File: config.mk
export PLATFORM = asap7
export DESIGN_NAME = bus_req_master_flat
export DESIGN_NICKNAME = d
export VERILOG_FILES = /design/src/rtl/bus_pkg.sv /design/src/rtl/bus_if.sv /design/src/rtl/bus_timeout_cnt.sv /design/src/rtl/bus_req_master.sv /design/src/flat_wrapper.sv
export SDC_FILE = /design/constraint.sdc
export NUM_CORES = 1
export LEC_CHECK = 0
export ABC_AREA = 1
export BUFFER_PORTS_ARGS = -buffer_cell BUFx2_ASAP7_75t_R
export CAP_MARGIN = 20
export CORE_ASPECT_RATIO = 0.75
export CORE_MARGIN = 1
export CORE_UTILIZATION = 52
export CORNER = WC
export DETAILED_ROUTE_END_ITERATION = 12
export GPL_TIMING_DRIVEN = 1
export PLACE_DENSITY = 0.86
export SKIP_CTS_REPAIR_TIMING = 1
export SKIP_LAST_GASP = 1
export SYNTH_ARGS = -nofsm -noshare
export SYNTH_HDL_FRONTEND = slang
export SYNTH_SLANG_ARGS = --single-unit
File: constraint.sdc
# times in ps, capacitances in fF
create_clock -name clock -period 350 [get_ports clock]
set_input_delay 70 -clock clock [delete_from_list [all_inputs] [get_ports clock]]
set_output_delay 70 -clock clock [all_outputs]
set_load 2 [all_outputs]
File: src/rtl/bus_pkg.sv
// bus_pkg: shared state encoding, default widths and response type for the request master.
package bus_pkg;
    typedef enum logic [1:0] {IDLE = 2'd0, REQ = 2'd1, RSP = 2'd2} state_t;
    localparam int BUS_ADDR_W = 4;
    localparam int BUS_DATA_W = 4;
    typedef struct packed {
        logic [BUS_DATA_W-1:0] rdata;
        logic                  err;
    } rsp_t;
endpackage

File: src/rtl/bus_if.sv
// bus_if: command, slave-bus and response channels of the request master.
interface bus_if
    import bus_pkg::*;
#(
    parameter int ADDR_W = BUS_ADDR_W,
    parameter int DATA_W = BUS_DATA_W
);
    logic              cmd_valid;
    logic              cmd_ready;
    logic [ADDR_W-1:0] cmd_addr;
    logic [DATA_W-1:0] cmd_wdata;
    logic              cmd_write;
    logic [ADDR_W-1:0] addr;
    logic [DATA_W-1:0] wdata;
    logic              valid;
    logic [DATA_W-1:0] rdata;
    logic              ready;
    logic              rsp_valid;
    logic              rsp_ready;
    logic [DATA_W-1:0] rsp_rdata;
    logic              rsp_err;
    logic              busy;
    modport master (
        input  cmd_valid, cmd_addr, cmd_wdata, cmd_write, rdata, ready, rsp_ready,
        output cmd_ready, addr, wdata, valid, rsp_valid, rsp_rdata, rsp_err, busy
    );
    modport slave (
        output cmd_valid, cmd_addr, cmd_wdata, cmd_write, rdata, ready, rsp_ready,
        input  cmd_ready, addr, wdata, valid, rsp_valid, rsp_rdata, rsp_err, busy
    );
endinterface

File: src/rtl/bus_timeout_cnt.sv
// bus_timeout_cnt: counts slave-wait cycles and flags the last one before the request is abandoned.
module bus_timeout_cnt #(
    parameter int TIMEOUT = 15,
    parameter int CNT_W   = 4
) (
    input  logic clock,
    input  logic reset_n,
    input  logic clr,
    input  logic en,
    output logic expire
);
    logic [CNT_W-1:0] cnt_q, cnt_d;
    always_comb cnt_d = clr ? '0 : en ? cnt_q + 1'b1 : cnt_q;
    assign expire = cnt_q == CNT_W'(TIMEOUT - 1);
    always_ff @(posedge clock) cnt_q <= !reset_n ? '0 : cnt_d;
endmodule

File: src/rtl/bus_req_master.sv
// bus_req_master: issues one slave-bus transaction per accepted command and returns
// read data or a timeout error on a backpressured response channel.
module bus_req_master
    import bus_pkg::*;
#(
    parameter int ADDR_W  = BUS_ADDR_W,
    parameter int DATA_W  = BUS_DATA_W,
    parameter int TIMEOUT = 15,
    parameter int CNT_W   = 4
) (
    input logic   clock,
    input logic   reset_n,
    bus_if.master bus
);
    state_t            state_q;
    logic [ADDR_W-1:0] addr_q;
    logic [DATA_W-1:0] wdata_q, rsp_rdata_q;
    logic              write_q, valid_q, rsp_valid_q, rsp_err_q, busy_q, expire;

    bus_timeout_cnt #(.TIMEOUT(TIMEOUT), .CNT_W(CNT_W)) u_cnt (
        .clock  (clock),
        .reset_n(reset_n),
        .clr    (state_q == IDLE),
        .en     (state_q == REQ),
        .expire (expire)
    );

    always_ff @(posedge clock) begin
        if (!reset_n) begin
            state_q     <= IDLE;
            addr_q      <= '0;
            wdata_q     <= '0;
            write_q     <= 1'b0;
            valid_q     <= 1'b0;
            rsp_valid_q <= 1'b0;
            rsp_rdata_q <= '0;
            rsp_err_q   <= 1'b0;
            busy_q      <= 1'b0;
        end else begin
            case (state_q)
                IDLE: if (bus.cmd_valid) begin
                    addr_q  <= bus.cmd_addr;
                    wdata_q <= bus.cmd_write ? bus.cmd_wdata : '0;
                    write_q <= bus.cmd_write;
                    valid_q <= 1'b1;
                    busy_q  <= 1'b1;
                    state_q <= REQ;
                end
                // ready takes priority over an expiring counter in the same cycle
                REQ: if (bus.ready || expire) begin
                    rsp_rdata_q <= (bus.ready && !write_q) ? bus.rdata : '0;
                    rsp_err_q   <= !bus.ready;
                    valid_q     <= 1'b0;
                    rsp_valid_q <= 1'b1;
                    state_q     <= RSP;
                end
                RSP: if (bus.rsp_ready) begin
                    rsp_valid_q <= 1'b0;
                    busy_q      <= 1'b0;
                    state_q     <= IDLE;
                end
                default: state_q <= IDLE;
            endcase
        end
    end

    assign bus.cmd_ready = state_q == IDLE;
    assign bus.addr      = addr_q;
    assign bus.wdata     = wdata_q;
    assign bus.valid     = valid_q;
    assign bus.rsp_valid = rsp_valid_q;
    assign bus.rsp_rdata = rsp_rdata_q;
    assign bus.rsp_err   = rsp_err_q;
    assign bus.busy      = busy_q;
endmodule

File: src/flat_wrapper.sv
// flat-port wrapper written by rule: the top's interface ports become plain ports
module bus_req_master_flat import bus_pkg::*;
#(
    parameter int ADDR_W  = BUS_ADDR_W,
    parameter int DATA_W  = BUS_DATA_W,
    parameter int TIMEOUT = 15,
    parameter int CNT_W   = 4
)
  (clock, reset_n, bus_cmd_valid, bus_cmd_addr, bus_cmd_wdata, bus_cmd_write, bus_rdata, bus_ready, bus_rsp_ready, bus_cmd_ready, bus_addr, bus_wdata, bus_valid, bus_rsp_valid, bus_rsp_rdata, bus_rsp_err, bus_busy);
  bus_if #(.ADDR_W(ADDR_W), .DATA_W(DATA_W)) bus_i ();
  input logic clock;
  input logic reset_n;
  input wire logic [$bits(bus_i.cmd_valid)-1:0] bus_cmd_valid;
  input wire logic [$bits(bus_i.cmd_addr)-1:0] bus_cmd_addr;
  input wire logic [$bits(bus_i.cmd_wdata)-1:0] bus_cmd_wdata;
  input wire logic [$bits(bus_i.cmd_write)-1:0] bus_cmd_write;
  input wire logic [$bits(bus_i.rdata)-1:0] bus_rdata;
  input wire logic [$bits(bus_i.ready)-1:0] bus_ready;
  input wire logic [$bits(bus_i.rsp_ready)-1:0] bus_rsp_ready;
  output wire logic [$bits(bus_i.cmd_ready)-1:0] bus_cmd_ready;
  output wire logic [$bits(bus_i.addr)-1:0] bus_addr;
  output wire logic [$bits(bus_i.wdata)-1:0] bus_wdata;
  output wire logic [$bits(bus_i.valid)-1:0] bus_valid;
  output wire logic [$bits(bus_i.rsp_valid)-1:0] bus_rsp_valid;
  output wire logic [$bits(bus_i.rsp_rdata)-1:0] bus_rsp_rdata;
  output wire logic [$bits(bus_i.rsp_err)-1:0] bus_rsp_err;
  output wire logic [$bits(bus_i.busy)-1:0] bus_busy;
  assign bus_i.cmd_valid = bus_cmd_valid;
  assign bus_i.cmd_addr = bus_cmd_addr;
  assign bus_i.cmd_wdata = bus_cmd_wdata;
  assign bus_i.cmd_write = bus_cmd_write;
  assign bus_i.rdata = bus_rdata;
  assign bus_i.ready = bus_ready;
  assign bus_i.rsp_ready = bus_rsp_ready;
  assign bus_cmd_ready = bus_i.cmd_ready;
  assign bus_addr = bus_i.addr;
  assign bus_wdata = bus_i.wdata;
  assign bus_valid = bus_i.valid;
  assign bus_rsp_valid = bus_i.rsp_valid;
  assign bus_rsp_rdata = bus_i.rsp_rdata;
  assign bus_rsp_err = bus_i.rsp_err;
  assign bus_busy = bus_i.busy;
  bus_req_master #(.ADDR_W(ADDR_W), .DATA_W(DATA_W), .TIMEOUT(TIMEOUT), .CNT_W(CNT_W)) u_core (.clock(clock), .reset_n(reset_n), .bus(bus_i));
endmodule
==> impl_metrics.ini, run 1 <==
[power_and_ir_drop]
finalPower_w = 0.000122
ir_drop_v = 0.00171
power_leakage_nw = 240
p_per_area_nw_per_um2 = 5960

[critical_path]
max_stage_delay_ps = 117
arrival_ps = 273
path_cells = AND2x6, BUFx6f
critPathBufInv = 1
crit_type = reg -> out
slowest_stage = DFFHQNx1
cpLargestDelayFamily = flip-flops
endpoint_kind = primary output
worst_ep_required_time_ps = 280
startpoint_type = flop
cp_max_fo = 5

[yosys]
ys_ff_latch = 23
syn_nets = 150
yosys.area.top_type = DFFHQNx1
avgSynthCellArea_um2 = 0.126
async_reset_ff_frac = 0
synth_area_leaders = DFFHQNx1 (40%), AOI21x1 (15%), OAI21x1 (8.4%)
synthCells = 132
synth_top_cell_area_share = 0.403
synthDistinctLibCells = 24
ys_seq_area_frac = 0.403
ys.flop_type = DFFHQNx1
syn-cell-area_um2 = 16.7
synth_warnings = 1

[place]
port_buffers = 34
dp_hpwl_um = 244
place.gp.congestion = 0.497
place_ws_ps = 33.3
placed_cells = 198

[layout]
syn_to_final_growth_pct = 22.9
final_cells = 208
antenna_cells = 0
nNetsFinal = 193
layout-drive-gt1-share = 0.351

[sta]
setup_viol = 0
finalSetupTns_ps = 0
whs_ps = 21.4
grt_setup_unrepaired = yes
slew_violations = 0
finalCriticalPeriod_ps = 343
fin_crit_sh = 0.981
clock.fmax_mhz = 2910
hold_viol = 0
slew_headroom = 0.673
skew_ps = 6.39
tightest_slew_ps = 105
fin_ws_ps = 6.82

[clock_network]
clkTransAtPathRegs_ps = 58
h-tree-depth = 1
cts_made_buffers = 3
clock_latency_ps = 71
clockBufferDepth = 2
root_buffer = BUFx2
cts.sinks = 23
cts_tree = done

[die]
num_rows = 17
fp.dieArea_um2 = 58.9
initial_core_util = 0.560
die_height_um = 6.90
fp.dieW_um = 8.53
ioPinCount = 35
core_um2 = 29.7

[drt]
drt_iter0_drc = 8
ant_nets = 0
firstDrtPassIters = 2
drc = 0
wl_per_cell_um = 1.45
drt-total-wl_um = 301
num_vias = 1167
via_per_inst = 5.61

[status]
outcome = finished clean

[flow_run]
maxCapViolations = 0

[global_routing]
first_global_vias = 1197
grt_max_degree = 13
gr-total-overflow = 0
grt_pass1_wl_um = 506
grt_usage = 0.0663

[hold_path]
hold_path_class = in -> reg
-- registers in the layout (all words and copies together), names as in the netlist --
name                  flops
u_core.bus.addr           4
u_core.bus.rsp_rdata      4
u_core.bus.wdata          4
u_core.u_cnt.cnt_q        4
u_core.state_q            2
u_core.bus.busy           1
u_core.bus.rsp_err        1
u_core.bus.rsp_valid      1
u_core.bus.valid          1
u_core.write_q            1
-- worst min-delay path, cell delays in order --
cell	delay, ps
BUFx2	24
OAI21x1	17
AOI21x1	12
-- cell usage in the layout (no fill, tap or decap), drive strengths merged --
cell / Yosys / layout
DFFHQN: 23 / 23
OAI21: 12 / 12
AND3: 5 / 5
AND2: 2 / 2
AOI211: 1 / 1
OR4: 4 / 4
INV: 33 / 33
AOI21: 21 / 21
NAND2: 10 / 10
OR3: 2 / 2
BUF: 4 / 46
AO21: 6 / 6
NOR2: 7 / 7
OA21: 2 / 2
-- routing by layer --
layer | global-route usage | up-vias | routed length (um)
M2 | 0.144 | 594 | 113
M7 | 0 | - | 0
M3 | 0.124 | 57 | 142
M1 | - | 500 | -
M5 | 0.0196 | 0 | 13
M4 | 0.0382 | 16 | 31
M6 | 0 | 0 | 0
-- cell usage after synthesis (2+ instances only) --
library cell   n
AND3x1         3
AO21x1         6
AOI21x1       21
DFFHQNx1      23
INVx1         27
INVx2          5
NAND2x1        9
NOR2x1         6
OA21x2         2
OAI21x1       12
OR3x1          2
OR4x1          4
-- kinds of logic (layout without fill, tap and decap cells) --
logic type / count (synthesis) / in the layout / synth area share
flops: 23 / 23 / 0.403
simple gates: 30 / 30 / 0.181
compound gates: 42 / 42 / 0.285
buf+inv: 37 / 79 / 0.130
-- layout make-up --
cell class / count / area, um2
clock buffer: 4 / 0.292
fill: 164 / 9.27
inverter: 33 / 1.56
multi-input combinational: 72 / 7.77
sequential: 23 / 6.72
tap: 34 / 0.991
timing repair buffer: 42 / 3.13
-- power breakdown --
group          switching, W  internal (W)  leakage [nW]
sequential       0.00000226     0.0000653          61.9
clock             0.0000175    0.00000908          3.77
combinational     0.0000158     0.0000119           174
total             0.0000355     0.0000863           240
-- final timing paths --
path	startpoint	end	slack [ps]	cells after the start
setup / recovery	u_core.state_q[0]$_SDFFE_PN0P_	bus_cmd_ready	7	2
hold / removal	bus_cmd_addr[1]	u_core.bus.addr[1]$_SDFFE_PN0P_	21	3
setup reg to reg	u_core.state_q[1]$_SDFFE_PN0P_	u_core.u_cnt.cnt_q[1]$_SDFFE_PP0P_	18	5
hold reg to reg	u_core.bus.addr[0]$_SDFFE_PN0P_	u_core.bus.addr[0]$_SDFFE_PN0P_	77	1
-- through the flow --
stage / utilization / cell area, um2
final: 0.688 / 20.5
after global routing: 0.688 / 20.5
after CTS: 0.671 / 19.9
after detailed placement: 0.661 / 19.7
after global placement: 0.661 / 19.7
after floorplan: - / 16.7
(Power assumes the default switching activity.)
==> run 2, diff against run 1 <==
BUFFER_PORTS_ARGS = -buffer_cell BUFx4_ASAP7_75t_R   (was -buffer_cell BUFx2_ASAP7_75t_R)
==> run 2 against run 1 <==
Critical path depth did not move; die area did not move; worst setup slack got worse by 4.4 ps; utilization rose by 3.7 points; sequential share of layout area fell by 1.7 points; largest power group unchanged.
==> impl_metrics.ini, run 2 (synthesis results as in run 1) <==
[sta]
slew_violations = 0
slew_headroom = 0.655
hold_viol = 0
skew_ps = 8.27
fin_ws_ps = 2.38
clock.fmax_mhz = 2880
finalCriticalPeriod_ps = 348
tightest_slew_ps = 110
setup_viol = 0
grt_setup_unrepaired = yes
fin_crit_sh = 0.993

[die]
die_height_um = 6.90
fp.dieArea_um2 = 58.9
initial_core_util = 0.560
num_rows = 17
fp.dieW_um = 8.53
ioPinCount = 35
core_um2 = 29.7

[global_routing]
grt_max_degree = 14
grt_pass1_wl_um = 514
grt_usage = 0.0687
first_global_vias = 1198
gr-total-overflow = 0

[clock_network]
h-tree-depth = 1
cts_tree = done
root_buffer = BUFx2
clockBufferDepth = 2
clock_latency_ps = 73
cts.sinks = 23
clkTransAtPathRegs_ps = 63
cts_made_buffers = 3

[critical_path]
arrival_ps = 278
max_stage_delay_ps = 119
worst_ep_required_time_ps = 280
endpoint_kind = primary output
ff2ff_path_depth = 6
crit_type = reg -> out
path_cells = AND2x6, BUFx6f
slowest_stage = DFFHQNx1
cp_max_fo = 5
startpoint_type = flop

[drt]
drt-total-wl_um = 310
num_vias = 1180
via_per_inst = 5.67
wl_per_cell_um = 1.49
firstDrtPassIters = 2
drc = 0
ant_nets = 0
drt_iter0_drc = 22

[hold_path]
hold_depth = 3
hold_path_class = in -> reg

[place]
port_buffers = 34
post_dp_cell_area_um2 = 20.6
place.gp.congestion = 0.501
dp_hpwl_um = 241
place_ws_ps = 33.6

[layout]
layout-drive-gt1-share = 0.351
antenna_cells = 0
fin_util = 0.725
stdcell_area_um2 = 21.6
final_cell_mix = BUFx4 (33), INVx1 (27), DFFHQNx1 (22)
syn_to_final_growth_pct = 29.5
nNetsFinal = 193
layout_commonest_cell = BUFx4

[power_and_ir_drop]
finalPower_w = 0.000133
power_leakage_nw = 280
ir_drop_v = 0.00160
p_per_area_nw_per_um2 = 6180

[status]
outcome = finished clean

[flow_run]
maxCapViolations = 0
[run 2: cell count changes in the layout (fill, tap and decap cells not counted)]
| cell | previous run | this run |
|---|---|---|
| BUFx10 | 0 | 1 |
| BUFx2 | 45 | 11 |
| BUFx4 | 0 | 33 |
[run 2: path summary, 6_finish.rpt]
path                                   startpoint                                  to  slack, ps
setup / recovery   u_core.state_q[0]$_SDFFE_PN0P_                       bus_cmd_ready          2
hold / removal                    bus_cmd_addr[3]     u_core.bus.addr[3]$_SDFFE_PN0P_         29
setup reg to reg   u_core.state_q[0]$_SDFFE_PN0P_  u_core.u_cnt.cnt_q[0]$_SDFFE_PP0P_          9
hold reg to reg   u_core.bus.addr[3]$_SDFFE_PN0P_     u_core.bus.addr[3]$_SDFFE_PN0P_         77
[run 2: critical path, delay by kind of cell (launching register included)]
kind          cells  cell delay (ps)
flops             1              119
buf+inv           1               28
simple gates      1               56
[run 2: power by group]
| part | internal (W) | total (W) | leakage (nW) | switching [W] |
|---|---|---|---|---|
| combinational | 0.0000148 | 0.0000309 | 211 | 0.0000159 |
| clock | 0.0000163 | 0.0000346 | 7.07 | 0.0000183 |
| sequential | 0.0000654 | 0.0000677 | 61.9 | 0.00000228 |
| total | 0.0000965 | 0.000133 | 280 | 0.0000364 |
[run 2: final cells by class]
class | instances | area, um2
well taps | 34 | 0.991
inverters | 33 | 1.56
clock buffers | 4 | 0.423
multi-input cells | 72 | 7.77
flip-flops and latches | 23 | 6.72
fillers | 159 | 8.18
repair buffers | 42 | 4.10
[run 2: layer usage]
metal  wire (um)  global-route usage  up-vias
M7             0                   0        -
M6             0                   0        0
M5            11              0.0196        0
M4            36              0.0470       18
M3           141               0.125       66
M2           121               0.148      596
M1             -                   -      500
[run 2: through the flow]
stage,instances,TNS [ps],hold slack (ps)
after global placement,198,0,76.9
final,208,0,28.7
after detailed placement,198,0,78.0
after CTS,202,-32.2,28.4
after global routing,208,-5.14,26.8
after floorplan,132,0,75.4
==> run 3, diff against run 2 <==
CORE_UTILIZATION = 47   (was 52)
PLACE_DENSITY = 0.82   (was 0.86)
clock period = 307 ps   (was 350 ps; I/O delays follow)
==> run 3 against run 2 <==
The run now ends with setup timing unresolved; critical path type unchanged; largest power group unchanged; combinational power increased by 25%; register-to-register slack got worse by 23 ps; utilization is 5.0 points lower; clock skew is 1.4 ps lower; largest cell class unchanged; count of clock-buffer cells in the layout did not move.
==> impl_metrics.ini, run 3 (synthesis results as in run 1) <==
[hold_path]
hold_path_class = in -> reg
min_from = bus_cmd_addr[1]
min_to = u_core.bus.addr[1]$_SDFFE_PN0P_
hold_depth = 3

[place]
port_buffers = 34
place.gp.congestion = 0.498
dp_hpwl_um = 245
placed_cells = 202

[clock_network]
clock_latency_ps = 73
cts_made_buffers = 3
h-tree-depth = 1
clkTransAtPathRegs_ps = 62
root_buffer = BUFx2
cts_tree = done
clockBufferDepth = 2
cts.sinks = 23

[sta]
hold_viol = 0
tightest_slew_ps = 118
fin_crit_sh = 1.08
setup_viol = 10
skew_ps = 6.87
slew_violations = 0
grt_setup_unrepaired = yes
clock.fmax_mhz = 3020
fin_ws_ps = -24.6
finalCriticalPeriod_ps = 332
slew_headroom = 0.632
finalSetupTns_ps = -94.7

[power_and_ir_drop]
power_leakage_nw = 290
p_per_area_nw_per_um2 = 6590
p_sw_frac = 0.290
p_int_w = 0.000104
ir_drop_v = 0.00204
pwr-share-clk = 0.215
p_sw_w = 0.0000426
combPwrFrac = 0.263
sequentialPowerShare = 0.523

[status]
violations = setup timing
outcome = finished with violations

[layout]
final_cell_mix = BUFx4 (33), INVx1 (27), DFFHQNx1 (23)
layout-drive-gt1-share = 0.380
layout_commonest_cell = BUFx4
antenna_cells = 0
nNetsFinal = 203
syn_to_final_growth_pct = 34.0
final_cells = 220
fin_util = 0.675

[critical_path]
reg2reg_to = u_core.bus.wdata[3]$_SDFFE_PN0P_
max_stage_delay_ps = 113
ff2ff_path_depth = 6
worstReg2RegStart = u_core.state_q[1]$_SDFFE_PN0P_
worst_ep_required_time_ps = 246
critPathBufInv = 1
startpoint_type = flop
slowest_stage = DFFHQNx1
cpLargestDelayFamily = flip-flops
cp_max_fo = 5
path_cells = AND2x6, BUFx6f
endpoint_kind = primary output
r2r_slack_ps = -14
crit_type = reg -> out
arrival_ps = 270

[die]
num_rows = 18
fp.dieW_um = 8.87
initial_core_util = 0.504
die_height_um = 7.15
core_um2 = 33.1
fp.dieArea_um2 = 63.5
ioPinCount = 35

[drt]
top_layer_used = M5
wl_m3_um = 160
drt-total-wl_um = 328
drc = 0
firstDrtPassIters = 4
via_per_inst = 5.52
routed-wl-m4_um = 34
num_vias = 1215
wl_m2_um = 121
wl_per_cell_um = 1.49
ant_nets = 0
drt_iter0_drc = 27

[global_routing]
first_global_vias = 1209
grt_max_degree = 13
grt_usage = 0.0659
gr-total-overflow = 0
grt_pass1_wl_um = 532

[flow_run]
maxCapViolations = 0
[run 3: area by class of cell]
type	count	area (um2)
inverter	33	1.57
tap	36	1.05
fill	185	10.8
timing repair buffer	52	4.91
clock buffer	4	0.292
multi-input combinational	72	7.77
sequential	23	6.71
[run 3: worst max path at each step]
stage	to	startpoint	slack (ps)	depth (start not counted)
floorplan	u_core.bus.rsp_rdata[2]$_SDFFE_PN0P_	u_core.state_q[0]$_SDFFE_PN0P_	19	5
global placement	u_core.u_cnt.cnt_q[3]$_SDFFE_PP0P_	u_core.state_q[0]$_SDFFE_PN0P_	20	5
detailed placement	u_core.u_cnt.cnt_q[3]$_SDFFE_PP0P_	u_core.state_q[0]$_SDFFE_PN0P_	12	5
CTS	bus_cmd_ready	u_core.state_q[1]$_SDFFE_PN0P_	-63	2
global route	bus_cmd_ready	u_core.state_q[1]$_SDFFE_PN0P_	-34	2
finish	bus_cmd_ready	u_core.state_q[1]$_SDFFE_PN0P_	-25	2
[run 3: stage by stage]
stage          setup slack (ps)  hold WS, ps  cell area [um2]  total power, W
2_1_floorplan              19.0         70.5             16.7        0.000102
3_3_place_gp               19.9         76.9             20.9        0.000114
3_5_place_dp               12.4         78.0             20.9        0.000114
4_1_cts                   -62.9         21.5             21.2        0.000143
5_1_grt                   -33.9         18.4             22.3        0.000151
6_report                  -24.6         22.0             22.3        0.000147
[run 3: tightest hold or removal path, delay by kind of cell]
family          cells  cell delay [ps]
compound gates      2               29
buf+inv             1               34
[run 3: metal layers]
layer / up-vias / global-route usage
M1: 520 / -
M2: 618 / 0.135
M3: 56 / 0.126
M4: 21 / 0.0387
M5: 0 / 0.0238
M6: 0 / 0
M7: - / 0
[run 3: power groups by stage]
stage	sequential [W]	combinational (W)	clock, W
4_1_cts	0.0000772	0.0000342	0.0000317
3_3_place_gp	0.0000799	0.0000336	0
5_1_grt	0.0000771	0.0000405	0.0000338
3_5_place_dp	0.0000801	0.0000341	0
2_1_floorplan	0.0000801	0.0000221	0
6_report	0.0000769	0.0000386	0.0000316
